File: src/rtl/onehot_codec_if.sv
`default_nettype none
// +----------------------------------------------------------------------+
// | onehot_codec_if                                                       |
// | Operation/result handshake bundle for onehot_codec_pipe.              |
// | Revision: 1.0                                                         |
// +----------------------------------------------------------------------+
interface onehot_codec_if #(
    parameter int SEL_W = 3
);
    localparam int N = 2 ** SEL_W;

    logic             en_b;
    logic             mode;
    logic             in_valid;
    logic             in_ready;
    logic [SEL_W-1:0] sel_in;
    logic [N-1:0]     req_b;
    logic             out_valid;
    logic             out_ready;
    logic [N-1:0]     dec_out_b;
    logic [SEL_W-1:0] enc_out;
    logic             enc_hit;

    modport master (
        output en_b, mode, in_valid, sel_in, req_b, out_ready,
        input  in_ready, out_valid, dec_out_b, enc_out, enc_hit
    );

    modport slave (
        input  en_b, mode, in_valid, sel_in, req_b, out_ready,
        output in_ready, out_valid, dec_out_b, enc_out, enc_hit
    );
endinterface
`default_nettype wire

File: src/rtl/onehot_codec_pipe.sv
`default_nettype none
// +----------------------------------------------------------------------+
// | onehot_codec_pipe                                                     |
// | One-hot decoder / priority encoder with a DEPTH-entry result FIFO.    |
// | Define ONEHOT_CODEC_RR_EN for rotating (round-robin) encode priority. |
// | Revision: 1.0                                                         |
// +----------------------------------------------------------------------+
module onehot_codec_pipe #(
    parameter int SEL_W = 3,
    parameter int DEPTH = 2
) (
    input  logic           clk,
    input  logic           reset,
    onehot_codec_if.slave  bus
);
    localparam int N  = 2 ** SEL_W;
    localparam int EW = N + SEL_W + 1;
    localparam int PW = (DEPTH > 1) ? $clog2(DEPTH) : 1;
    localparam int CW = $clog2(DEPTH + 1);

    logic [CW-1:0]    r_count;
    logic [PW-1:0]    r_wr;
    logic [PW-1:0]    r_rd;
    logic [EW-1:0]    r_mem [DEPTH];

    logic             w_push;
    logic             w_pop;
    logic             w_nonempty;
    logic [SEL_W-1:0] w_win;
    logic             w_any;
    logic [N-1:0]     w_dec;
    logic [SEL_W-1:0] w_enc;
    logic             w_hit;
    logic [EW-1:0]    w_head;

    function automatic logic [PW-1:0] f_next(input logic [PW-1:0] p);
        return (p == PW'(DEPTH - 1)) ? '0 : p + 1'b1;
    endfunction

`ifdef ONEHOT_CODEC_RR_EN
    logic [SEL_W-1:0] r_ptr;

    always_ff @(posedge clk) begin
        if (reset) begin
            r_ptr <= '0;
        end else if (w_push && !bus.en_b && bus.mode && w_any) begin
            r_ptr <= w_win + 1'b1;
        end
    end
`endif

    // Descending scan so the lowest offset from the start point wins last.
    always_comb begin
        w_win = '0;
        w_any = 1'b0;
        for (int i = N - 1; i >= 0; i--) begin
`ifdef ONEHOT_CODEC_RR_EN
            if (!bus.req_b[r_ptr + SEL_W'(i)]) begin
                w_win = r_ptr + SEL_W'(i);
                w_any = 1'b1;
            end
`else
            if (!bus.req_b[i]) begin
                w_win = SEL_W'(i);
                w_any = 1'b1;
            end
`endif
        end
    end

    always_comb begin
        w_dec = '1;
        w_enc = '0;
        w_hit = 1'b0;
        if (bus.en_b) begin
            w_enc = '1;
        end else if (!bus.mode) begin
            w_dec[bus.sel_in] = 1'b0;
        end else begin
            w_enc = w_win;
            w_hit = w_any;
        end
    end

    assign w_nonempty    = (r_count != '0);
    assign bus.in_ready  = (r_count < CW'(DEPTH));
    assign bus.out_valid = w_nonempty;
    assign w_push        = bus.in_valid && bus.in_ready;
    assign w_pop         = w_nonempty && bus.out_ready;

    always_ff @(posedge clk) begin
        if (reset) begin
            r_count <= '0;
            r_wr    <= '0;
            r_rd    <= '0;
        end else begin
            if (w_push) r_wr <= f_next(r_wr);
            if (w_pop)  r_rd <= f_next(r_rd);
            case ({w_push, w_pop})
                2'b10:   r_count <= r_count + 1'b1;
                2'b01:   r_count <= r_count - 1'b1;
                default: r_count <= r_count;
            endcase
        end
    end

    // Storage needs no reset: the head is masked whenever the buffer is empty.
    always_ff @(posedge clk) begin
        if (w_push && !reset) begin
            r_mem[r_wr] <= {w_dec, w_enc, w_hit};
        end
    end

    assign w_head        = r_mem[r_rd];
    assign bus.dec_out_b = w_nonempty ? w_head[EW-1 -: N]     : '1;
    assign bus.enc_out   = w_nonempty ? w_head[SEL_W:1]       : '0;
    assign bus.enc_hit   = w_nonempty ? w_head[0]             : 1'b0;

endmodule
`default_nettype wire

File: src/flat_wrapper.sv
// flat-port wrapper written by rule: the top's interface ports become plain ports
module onehot_codec_pipe_flat 
#(
    parameter int SEL_W = 3,
    parameter int DEPTH = 2
)
  (clk, reset, bus_en_b, bus_mode, bus_in_valid, bus_sel_in, bus_req_b, bus_out_ready, bus_in_ready, bus_out_valid, bus_dec_out_b, bus_enc_out, bus_enc_hit);
  onehot_codec_if #(.SEL_W(SEL_W)) bus_i ();
  input  logic clk;
  input  logic reset;
  input wire logic [$bits(bus_i.en_b)-1:0] bus_en_b;
  input wire logic [$bits(bus_i.mode)-1:0] bus_mode;
  input wire logic [$bits(bus_i.in_valid)-1:0] bus_in_valid;
  input wire logic [$bits(bus_i.sel_in)-1:0] bus_sel_in;
  input wire logic [$bits(bus_i.req_b)-1:0] bus_req_b;
  input wire logic [$bits(bus_i.out_ready)-1:0] bus_out_ready;
  output wire logic [$bits(bus_i.in_ready)-1:0] bus_in_ready;
  output wire logic [$bits(bus_i.out_valid)-1:0] bus_out_valid;
  output wire logic [$bits(bus_i.dec_out_b)-1:0] bus_dec_out_b;
  output wire logic [$bits(bus_i.enc_out)-1:0] bus_enc_out;
  output wire logic [$bits(bus_i.enc_hit)-1:0] bus_enc_hit;
  assign bus_i.en_b = bus_en_b;
  assign bus_i.mode = bus_mode;
  assign bus_i.in_valid = bus_in_valid;
  assign bus_i.sel_in = bus_sel_in;
  assign bus_i.req_b = bus_req_b;
  assign bus_i.out_ready = bus_out_ready;
  assign bus_in_ready = bus_i.in_ready;
  assign bus_out_valid = bus_i.out_valid;
  assign bus_dec_out_b = bus_i.dec_out_b;
  assign bus_enc_out = bus_i.enc_out;
  assign bus_enc_hit = bus_i.enc_hit;
  onehot_codec_pipe #(.SEL_W(SEL_W), .DEPTH(DEPTH)) u_core (.clk(clk), .reset(reset), .bus(bus_i));
endmodule
File: config.mk
export PLATFORM = ihp-sg13g2
export DESIGN_NAME = onehot_codec_pipe_flat
export DESIGN_NICKNAME = d
export VERILOG_FILES = /design/src/rtl/onehot_codec_if.sv /design/src/rtl/onehot_codec_pipe.sv /design/src/flat_wrapper.sv
export SDC_FILE = /design/constraint.sdc
export NUM_CORES = 1
export LEC_CHECK = 0
export BUFFER_PORTS_ARGS = -buffer_cell sg13g2_buf_4
export CORE_MARGIN = 35
export CORE_UTILIZATION = 30
export CTS_BUF_LIST = sg13g2_buf_4
export DETAILED_ROUTE_END_ITERATION = 8
export SLEW_MARGIN = 5
export SYNTH_ARGS = -nofsm -noshare
export SYNTH_HDL_FRONTEND = slang
export SYNTH_SLANG_ARGS = --single-unit
File: constraint.sdc
create_clock -name clk -period 1.38 [get_ports clk]
set_input_delay 0.138 -clock clk [delete_from_list [all_inputs] [get_ports clk]]
set_output_delay 0.138 -clock clk [all_outputs]
set_load 0.005 [all_outputs]
==> results.md, run 1 <==
- CTS resizes: 0
- Worst vdd ir: 0.00275 V
- Die height: 166 µm
- Crit path time final: 1.18 ns
- DRT iter0 DRCs: 34
- Worst hold slack: 0.0700 ns
- CTS max path bufs: 2
- Worst-Margin Slew: 0.251 ns
- CTS tree: done
- Antenna Nets Post-Route: 0
- Psw: 351 µW
- FF-to-FF setup slack: 0.38 ns
- Post-CTS Hold Fix Bufs: 0
- Crit path kind: flip-flop to primary output
- DR vias/cell: 5.00
- Initial antenna violation count: 0
- Core area: 8710 µm²
- Routed via count: 1165
- Synth Instances: 160
- Sequential area share after synthesis: 50.9%
- Max cap viols: 0
- Synth top area share: 50.9%
- I/O Buffers: 30
- Switching portion of total power: 17.8%
- # clock sinks: 29
- First-pass GRT wire length: 7960 µm
- Setup WS pre-CTS: 0.375 ns
- Crit. End Element: primary output
- Antenna fix cells: 0
- Tap Count: 0
- Vias in the first global route: 1251
- TNS Setup: 0 ns
- Internal: 1.62 mW
- Die Width: 166 µm
- Final nets: 249
- Initial Utilization: 32.0%
- Fmax: 0.844 GHz
- Routed Wire Length: 5310 µm
- FF+latch area: 1420 µm²
- #FFs+latches synth: 29
- Post-DP HPWL: 4360 µm
- Clock power frac: 22.5%
- Worst Path Max Fanout: 8
- Layout cell share with drive strength beyond 1: 22.3%
- Non-Filler Instances: 233
- Syn. warnings: 1
- Period utilization: 85.8%
- Grt total ovfl: 0
- Synth top area cells: dfrbpq_1 (51%), mux2_1 (6.5%), nand2_1 (6.2%)
- Root Driver: buf_4
- DR DRC count: 0
- Top-count cell post-synth: dfrbpq_1
- Crit path DAT: 1.05 ns
- Fin worst setup slack: 0.196 ns
- CP Data Required Time: 1.24 ns
- Sequential share of power: 64.7%
- Status: finished clean
- Mapped Area: 2790 µm²
- Ys flop type: dfrbpq_1
- Post-placement cell count: 221
- Clock latency on the worst-skew pair: 0.22 ns
- Worst setup SP type: flip-flop
- Final setup viols: 0
- Synth area leader: dfrbpq_1
- Final number of hold-violating endpoints: 0
- Pre-Repair DR Iteration Count: 3
- Final Skew: 0.00182 ns
- H-tree depth: 3
- Min-Delay Path Class: input port to flip-flop
- # fillers: 559
- CTS Buf Count: 9
- Avg Inst Size Synth: 17.4 µm²
- Multi-input gate area: 1220 µm²
- GRT Overall Usage: 2.70%
- WL/cell: 22.8 µm
- Clk slew on worst S/H paths: 0.04 ns
- Rows: 24
- Final RePlAce weighted congestion: 0.496
- Setup Fix Bufs, Post-CTS: 0
- Netlist cell types: 27
- Die Area: 27700 µm²
- Combinational Power Share: 12.7%
- Most frequent cells after synthesis: dfrbpq_1 (29), nand2_1 (24), nand2b_1 (15)
- Slew Limit Fails: 0
- IO Pins: 31
- Leak: 338 nW
- Power Density: 557 nW/µm²
- Pwr Total: 1.98 mW
- Number of max-fanout violations in the final report: 0
- Worst rel slew slack: 90.0%
- RSZ-0062 raised after global routing: no
- Largest net degree at the start of global routing: 9
- Area Overhead vs Synth: 27.0%
layout make-up:
class	instances	area share, %
clock buffer	9	3.68
clock inverter	3	0.461
inverter	6	0.972
multi-input combinational	119	34.4
sequential	29	40.1
tie	29	5.94
timing repair buffer	38	14.4
kinds of logic after synthesis:
kind of cell              after synthesis  synth area share, %
AOI/OAI and AO/OA                      21                 7.15
xor gates and xnor gates                2                 1.04
DFF                                    29                 50.9
other                                   1                0.260
muxes                                  17                 11.5
buffers and inverters                  11                 5.07
and+or+nand+nor                        79                 24.1
worst paths after layout:
path / depth (start not counted) / startpoint / endpoint
setup reg to reg: 4 / u_core.r_count[1]$_SDFFE_PP0P_ / u_core.r_mem[0][8]$_DFFE_PP_
setup / recovery: 5 / u_core.r_count[1]$_SDFFE_PP0P_ / bus_dec_out_b[3]
hold / removal: 2 / reset / u_core.r_rd$_SDFFE_PP0P_
hold reg to reg: 2 / u_core.r_mem[0][1]$_DFFE_PP_ / u_core.r_mem[0][1]$_DFFE_PP_
registers in the layout (all words and copies together), names as in the netlist, named ones only:
name,count
u_core.r_rd,1
u_core.r_mem,24
u_core.r_count,2
u_core.r_wr,1
metrics by stage:
| step | util, % | instance area, µm² |
|---|---|---|
| floorplan | - | 2990 |
| global placement | 39.0 | 3400 |
| detailed placement | 39.0 | 3400 |
| CTS | 40.7 | 3550 |
| global route | 40.7 | 3550 |
| finish | 40.7 | 3550 |
critical path, cell delays in order (launching register included):
cell	delay, ns
dfrbpq_1	0.20
nor2_1	0.20
inv_2	0.08
buf_1	0.17
nand3_1	0.08
buf_4	0.10
metal layers:
layer	global-route usage, %	routed length, µm	vias to the layer above
Metal5	0	0	-
Metal4	0	19	0
Metal3	4.72	2420	10
Metal2	6.21	2870	482
Metal1	-	-	673
cell usage in the layout, fill, tap and decap left out:
cell type / netlist / routed
dfrbpq_1: 29 / 29
nor2b_1: 4 / 4
tiehi: 1 / 29
a21o_1: 1 / 1
buf_4: 0 / 39
o21ai_1: 8 / 8
nor2_2: 1 / 1
nor2_1: 12 / 12
xor2_1: 2 / 2
nor3_1: 3 / 3
buf_1: 2 / 6
buf_8: 2 / 1
inv_1: 5 / 8
and3_1: 1 / 1
nand2b_2: 1 / 1
or2_2: 1 / 1
inv_2: 1 / 1
a221oi_1: 1 / 1
or3_1: 1 / 1
a21oi_1: 11 / 11
nand2_1: 24 / 24
mux2_1: 10 / 10
buf_2: 0 / 1
and2_1: 4 / 4
mux2_2: 7 / 7
nand3_1: 10 / 10
nand4_1: 2 / 2
nand2b_1: 15 / 15
power groups by stage:
stage                     Combinational [mW]  Sequential [mW]  Clock [mW]
after floorplan                        0.168             1.28           0
after global placement                 0.251             1.29           0
after detailed placement               0.256             1.29           0
after CTS                              0.257             1.28       0.462
after global routing                   0.285             1.29       0.502
final                                  0.252             1.28       0.445
(Power assumes the default switching activity.)
==> inputs of run 2 (changes only) <==
--- a/config.mk
+++ b/config.mk
@@ -10,6 +10,7 @@
 export CORE_UTILIZATION = 30
 export CTS_BUF_LIST = sg13g2_buf_4
 export DETAILED_ROUTE_END_ITERATION = 8
+export PLACE_DENSITY = 0.45
 export SLEW_MARGIN = 5
 export SYNTH_ARGS = -nofsm -noshare
 export SYNTH_HDL_FRONTEND = slang
==> run 2 against run 1 <==
Against the previous run: sequential power about the same; first-iteration DRC count decreased by 8.8%; critical path type unchanged; core utilization decreased by 0.083 points; count of clock-buffer cells in the layout unchanged; combinational power hardly changed; sequential share of layout area rose by 0.082 points; critical path depth stayed put.
==> results.md, run 2 (synthesized netlist as in run 1, its figures left out) <==
- Status: finished clean
- Die height: 166 µm (unchanged)
- Worst Path Max Fanout: 8 (unchanged)
- Commonest non-fill, non-tap cells in the layout: buf_4 (40), dfrbpq_1 (29), tiehi (29), nand2_1 (24), nand2b_1 (15)
- I/O Buffers: 30 (unchanged)
- H-tree depth: 3 (unchanged)
- Non-Filler Instances: 233 (unchanged)
- Post-CTS Hold Fix Bufs: 0 (unchanged)
- Setup Fix Bufs, Post-CTS: 0 (unchanged)
- Internal: 1.62 mW (about the same)
- Combinational Power Share: 12.7% (about the same)
- Period utilization: 82.3% (-3.6 points)
- Crit path DAT: 1.00 ns (-0.05 ns)
- Clk slew on worst S/H paths: 0.04 ns (about the same)
- GRT Overall Usage: 2.93% (+0.23 points)
- CTS resizes: 0 (unchanged)
- Final number of hold-violating endpoints: 0 (unchanged)
- First-pass GRT wire length: 8690 µm (+9.1%)
- Power Density: 563 nW/µm² (+1.1%)
- Min-Delay Path Class: input port to flip-flop
- Crit. End Element: primary output
- # clock sinks: 29 (unchanged)
- Tap Count: 0 (unchanged)
- Final nets: 249 (unchanged)
- Clock latency on the worst-skew pair: 0.23 ns (about the same)
- Final RePlAce weighted congestion: 0.499 (+0.65%)
- Layout cell share with drive strength beyond 1: 22.3% (unchanged)
- IO Pins: 31 (unchanged)
- WL/cell: 24.1 µm (+5.8%)
- Final Skew: 0.00333 ns (+0.00151 ns)
- Vias in the first global route: 1316 (+5.2%)
- Slew Limit Fails: 0 (unchanged)
- Commonest non-fill, non-tap cell in the layout: buf_4
- Clock power frac: 23.1% (+0.6 points)
- Routed via count: 1215 (+4.3%)
- CP Data Required Time: 1.24 ns (about the same)
- Psw: 369 µW (+5.2%)
- DR DRC count: 0 (unchanged)
- Routed Wire Length: 5620 µm (+5.8%)
- Max cap viols: 0 (unchanged)
- CTS Buf Count: 9 (unchanged)
- Root Driver: buf_4
- Largest stage delay, worst path: 0.22 ns (+0.02 ns)
- Post-placement cell count: 221 (unchanged)
- Die Area: 27700 µm² (unchanged)
- Crit path time final: 1.14 ns (-0.0491 ns)
- Worst rel slew slack: 89.6% (-0.41 points)
- Switching portion of total power: 18.5% (+0.76 points)
- Top Registers: u_core.r_mem x24, u_core.r_count x2
- Number of max-fanout violations in the final report: 0 (unchanged)
- TNS Setup: 0 ns (unchanged)
- Worst-Margin Slew: 0.261 ns (+0.0104 ns)
- Area Overhead vs Synth: 26.8%
- Worst setup SP type: flip-flop
- Leak: 338 nW (+0.12%)
- CTS max path bufs: 2 (unchanged)
- RSZ-0062 raised after global routing: no
- Rows: 24 (unchanged)
- CTS tree: done
- Fmax: 0.881 GHz (+4.3%)
- Antenna fix cells: 0 (unchanged)
- DR vias/cell: 5.21 (+4.3%)
- Largest net degree at the start of global routing: 9 (unchanged)
- Largest Register: u_core.r_mem
- Antenna Nets Post-Route: 0 (unchanged)
- Crit path kind: flip-flop to primary output
- Core area: 8710 µm² (unchanged)
- Sequential share of power: 64.2% (-0.5 points)
- Worst vdd ir: 0.00277 V (+0.70%)
- Crit-path cells: nor2_2 > inv_2 > buf_1 > nand3_1 > buf_4
- Max reg flops: 24 (unchanged)
- Grt total ovfl: 0 (unchanged)
- Initial antenna violation count: 0 (unchanged)
- Post-DP HPWL: 4580 µm (+5.1%)
- Final setup viols: 0 (unchanged)
- Pre-Repair DR Iteration Count: 4 (+1)
- DRT iter0 DRCs: 31 (-8.8%)
- Initial Utilization: 32.0% (unchanged)
- Crit-path slowest cell: dfrbpq_1
- Die Width: 166 µm (unchanged)
## run 2: changes by cell type in the layout (fill, tap and decap cells not counted)
cell | before | now
buf_1 | 6 | 7
buf_2 | 1 | 0
buf_4 | 39 | 40
buf_8 | 1 | 0
nor2_1 | 12 | 11
nor2_2 | 1 | 2
## run 2: final cells by class
class                   instances  area, µm²
fillers                       565       5170
repair buffers                 38        501
clock buffers                   9        131
inverters                       6       34.5
multi-input cells             119       1220
flip-flops and latches         29       1420
tie cells                      29        210
clock inverters                 3       16.3
## run 2: worst paths after layout
kind                                   from                        endpoint  slack (ns)  depth (start not counted)
min                                   reset  u_core.r_count[0]$_SDFFE_PP0P_        0.06                          2
min reg2reg    u_core.r_mem[1][1]$_DFFE_PP_    u_core.r_mem[1][1]$_DFFE_PP_        0.29                          2
max          u_core.r_count[1]$_SDFFE_PP0P_                bus_dec_out_b[5]        0.24                          5
max reg2reg  u_core.r_count[1]$_SDFFE_PP0P_    u_core.r_mem[0][9]$_DFFE_PP_        0.34                          4
## run 2: stage by stage
| stage | util, % | setup WS (ns) | hold WS (ns) | total power [mW] | instance area, µm² |
|---|---|---|---|---|---|
| after floorplan | - | 0.510 | 0.191 | 1.44 | 2990 |
| after CTS | 40.6 | 0.0982 | 0.0520 | 2.02 | 3530 |
| after global placement | 38.9 | 0.364 | 0.275 | 1.54 | 3390 |
| after global routing | 40.6 | 0.115 | 0.0399 | 2.10 | 3540 |
| final | 40.6 | 0.245 | 0.0612 | 1.99 | 3540 |
| after detailed placement | 38.9 | 0.341 | 0.283 | 1.55 | 3390 |
## run 2: critical path, delay by kind of cell, from the launching register on
kind,cells,cell delay (ns)
simple gates,2,0.23
flops,1,0.22
buf+inv,3,0.34
## run 2: layer usage
layer   vias to the layer above  track usage, %  wire length [µm]
Metal1                      678               -                 -
Metal2                      535            6.76              2920
Metal3                        2            5.10              2690
Metal4                        0               0                11
Metal5                        -               0                 0
## run 2: power groups by stage
stage	Clock (mW)	Combinational [mW]	Sequential (mW)
finish	0.460	0.254	1.28
global placement	0	0.255	1.29
global route	0.521	0.288	1.29
CTS	0.479	0.259	1.28
floorplan	0	0.168	1.28
detailed placement	0	0.257	1.29
==> inputs of run 3 (changes only) <==
--- a/config.mk
+++ b/config.mk
@@ -10,7 +10,7 @@
 export CORE_UTILIZATION = 30
 export CTS_BUF_LIST = sg13g2_buf_4
 export DETAILED_ROUTE_END_ITERATION = 8
-export PLACE_DENSITY = 0.45
+export PLACE_DENSITY = 0.47
 export SLEW_MARGIN = 5
 export SYNTH_ARGS = -nofsm -noshare
 export SYNTH_HDL_FRONTEND = slang
==> constraint.sdc (replaced) <==
create_clock -name clk -period 0.95 [get_ports clk]
set_input_delay 0.095 -clock clk [delete_from_list [all_inputs] [get_ports clk]]
set_output_delay 0.095 -clock clk [all_outputs]
set_load 0.005 [all_outputs]
==> run 3 against run 2 <==
Against the previous run: final cell count up 2.6%; global-route usage about the same; via count shrank 0.82%; first-iteration DRC count up 77%; wire length rose by 1.9%; core utilization grew 2.2 points; non-clock buffer count increased by 6; die area unchanged; worst setup slack got worse by 0.20 ns; critical path depth fell by 1; worst hold slack got worse by 0.039 ns; register-to-register slack lost 0.28 ns; critical path type unchanged; largest cell class unchanged; largest power group unchanged.
==> results.md, run 3 (synthesized netlist as in run 1, its figures left out) <==
- Status: finished clean
- Initial Utilization: 32.0% (unchanged)
- Worst-Margin Slew: 0.229 ns (-0.0319 ns)
- Initial antenna violation count: 0 (unchanged)
- DR DRC count: 0 (unchanged)
- Fmax: 1.10 GHz
- GRT Overall Usage: 2.88% (-0.041 points)
- IO Pins: 31 (unchanged)
- Final setup viols: 0 (unchanged)
- # clock sinks: 29 (unchanged)
- Worst Path Max Fanout: 8 (unchanged)
- Clock power frac: 22.2% (-0.9 points)
- Internal: 2.40 mW (+48%)
- Combinational Power Share: 14.4% (+1.7 points)
- Antenna Nets Post-Route: 0 (unchanged)
- Die Width: 166 µm (unchanged)
- Period utilization: 95.3%
- Setup Fix Bufs, Post-CTS: 0 (unchanged)
- Root Driver: buf_4
- Die height: 166 µm (unchanged)
- Die Area: 27700 µm² (unchanged)
- Largest Register: u_core.r_mem
- Switching portion of total power: 18.3% (-0.27 points)
- Final nets: 255 (+2.4%)
- Final RePlAce weighted congestion: 0.505 (+1.2%)
- Sequential share of power: 63.3% (-0.9 points)
- WL/cell: 24.0 µm (-0.71%)
- Pre-Repair DR Iteration Count: 4 (unchanged)
- Final Skew: 0.00353 ns (+0.000198 ns)
- Post-DP HPWL: 4630 µm (+1.2%)
- DRT iter0 DRCs: 55 (+77%)
- Power Density: 789 nW/µm² (+40%)
- Max cap viols: 0 (unchanged)
- Crit path time final: 0.906 ns
- Psw: 537 µW (+45%)
- H-tree depth: 3 (unchanged)
- Slew Limit Fails: 0 (unchanged)
- R2R Path Start: u_core.r_count[1]$_SDFFE_PP0P_
- Tap Count: 0 (unchanged)
- Worst hold slack: 0.0225 ns (-0.0387 ns)
- Top Registers: u_core.r_mem x24, u_core.r_count x2
- Largest net degree at the start of global routing: 9 (unchanged)
- Metal4 routed WL: 39 µm (+250%)
- Crit. End Element: primary output
- I/O Buffers: 30 (unchanged)
- RSZ-0062 raised after global routing: yes
- Worst vdd ir: 0.00769 V (+180%)
- Layout cell share with drive strength beyond 1: 29.3% (+7.0 points)
- Routed via count: 1205 (-0.82%)
- Final number of hold-violating endpoints: 0 (unchanged)
- Max reg flops: 24 (unchanged)
- Metal3 wire length: 2700 µm (+0.48%)
- CTS max path bufs: 2 (unchanged)
- Routed Wire Length: 5730 µm (+1.9%)
- CTS Buf Count: 9 (unchanged)
- Clock latency on the worst-skew pair: 0.22 ns (about the same)
- CP Data Required Time: 0.85 ns (-0.39 ns)
- CTS tree: done
- Reg2reg end: u_core.r_mem[1][8]$_DFFE_PP_
- First-pass GRT wire length: 8650 µm (-0.41%)
- Area Overhead vs Synth: 33.6%
- Highest routed layer: Metal4
- Leak: 331 nW (-2.1%)
- Crit path kind: flip-flop to primary output
- DR vias/cell: 5.04 (-3.3%)
- Worst setup SP type: flip-flop
- FF-to-FF setup slack: 0.06 ns (-0.28 ns)
- Clk slew on worst S/H paths: 0.04 ns (about the same)
- Worst rel slew slack: 90.9% (+1.3 points)
- Reg2Reg Depth: 4 (unchanged)
- Pwr Total: 2.94 mW (+48%)
- Antenna fix cells: 0 (unchanged)
- Commonest non-fill, non-tap cells in the layout: buf_4 (38), tiehi (29), dfrbpq_1 (26), nand2_1 (22), nand2b_1 (15)
- TNS Setup: 0 ns (unchanged)
- Rows: 24 (unchanged)
- Grt total ovfl: 0 (unchanged)
- Min-Delay Path Class: input port to flip-flop
- Post-placement cell count: 225 (+1.8%)
- Crit path DAT: 0.81 ns (-0.19 ns)
- Core area: 8710 µm² (unchanged)
- Hold path start: reset
- Hold path cells: 2 (unchanged)
- Number of max-fanout violations in the final report: 0 (unchanged)
- Commonest non-fill, non-tap cell in the layout: buf_4
- Metal2 wire length: 2990 µm (+2.1%)
- Non-Filler Instances: 239 (+2.6%)
- Vias in the first global route: 1331 (+1.1%)
-- run 3: worst max-delay path by stage --
stage / to / start / cells past startpoint
final: bus_enc_hit / flip-flop / 4
after global routing: bus_dec_out_b[1] / flip-flop / 4
after CTS: bus_enc_hit / flip-flop / 4
after detailed placement: u_core.r_mem[1][0]$_DFFE_PP_ / u_core.r_count[1]$_SDFFE_PP0P_ / 4
after global placement: u_core.r_mem[0][9]$_DFFE_PP_ / u_core.r_count[1]$_SDFFE_PP0P_ / 4
after floorplan: u_core.r_mem[0][10]$_DFFE_PP_ / u_core.r_count[1]$_SDFFE_PP0P_ / 5
-- run 3: final cells by class --
cell class	instances	area [µm²]
clock inverters	3	16.3
fillers	553	4980
inverters	6	34.5
tie cells	29	210
clock buffers	9	131
flip-flops and latches	29	1430
repair buffers	44	655
multi-input cells	119	1250
-- run 3: through the flow --
stage          worst slack, ns  util (%)  area [µm²]
2_1_floorplan           0.0803         -        2990
3_3_place_gp            0.0542      39.2        3410
3_5_place_dp            0.0205      39.2        3410
4_1_cts               -0.00373      41.3        3600
5_1_grt                -0.0535      42.8        3730
6_report                0.0443      42.8        3730
-- run 3: timing repair --
action,CTS,global route
pin swaps,0,11
hold buffers,0,2
endpoints found under the setup margin,11,23
endpoints found under the hold margin,0,1
resized for setup,8,20
-- run 3: worst max-delay path: stages (launching register included) --
cell and delay, ns:
dfrbpq_2 0.22, buf_8 0.10, nand2b_1 0.10, a21oi_2 0.08, buf_4 0.10
-- run 3: routing by layer --
| metal | global-route usage (%) | up-vias |
|---|---|---|
| Metal4 | 0.0468 | 0 |
| Metal5 | 0 | - |
| Metal2 | 6.68 | 510 |
| Metal1 | - | 687 |
| Metal3 | 4.98 | 8 |
-- run 3: power groups by stage --
stage | sequential (mW) | combinational, mW | clock [mW]
3_3_place_gp | 1.87 | 0.373 | 0
2_1_floorplan | 1.85 | 0.244 | 0
5_1_grt | 1.87 | 0.475 | 0.746
6_report | 1.86 | 0.424 | 0.654
3_5_place_dp | 1.87 | 0.380 | 0
4_1_cts | 1.86 | 0.392 | 0.685
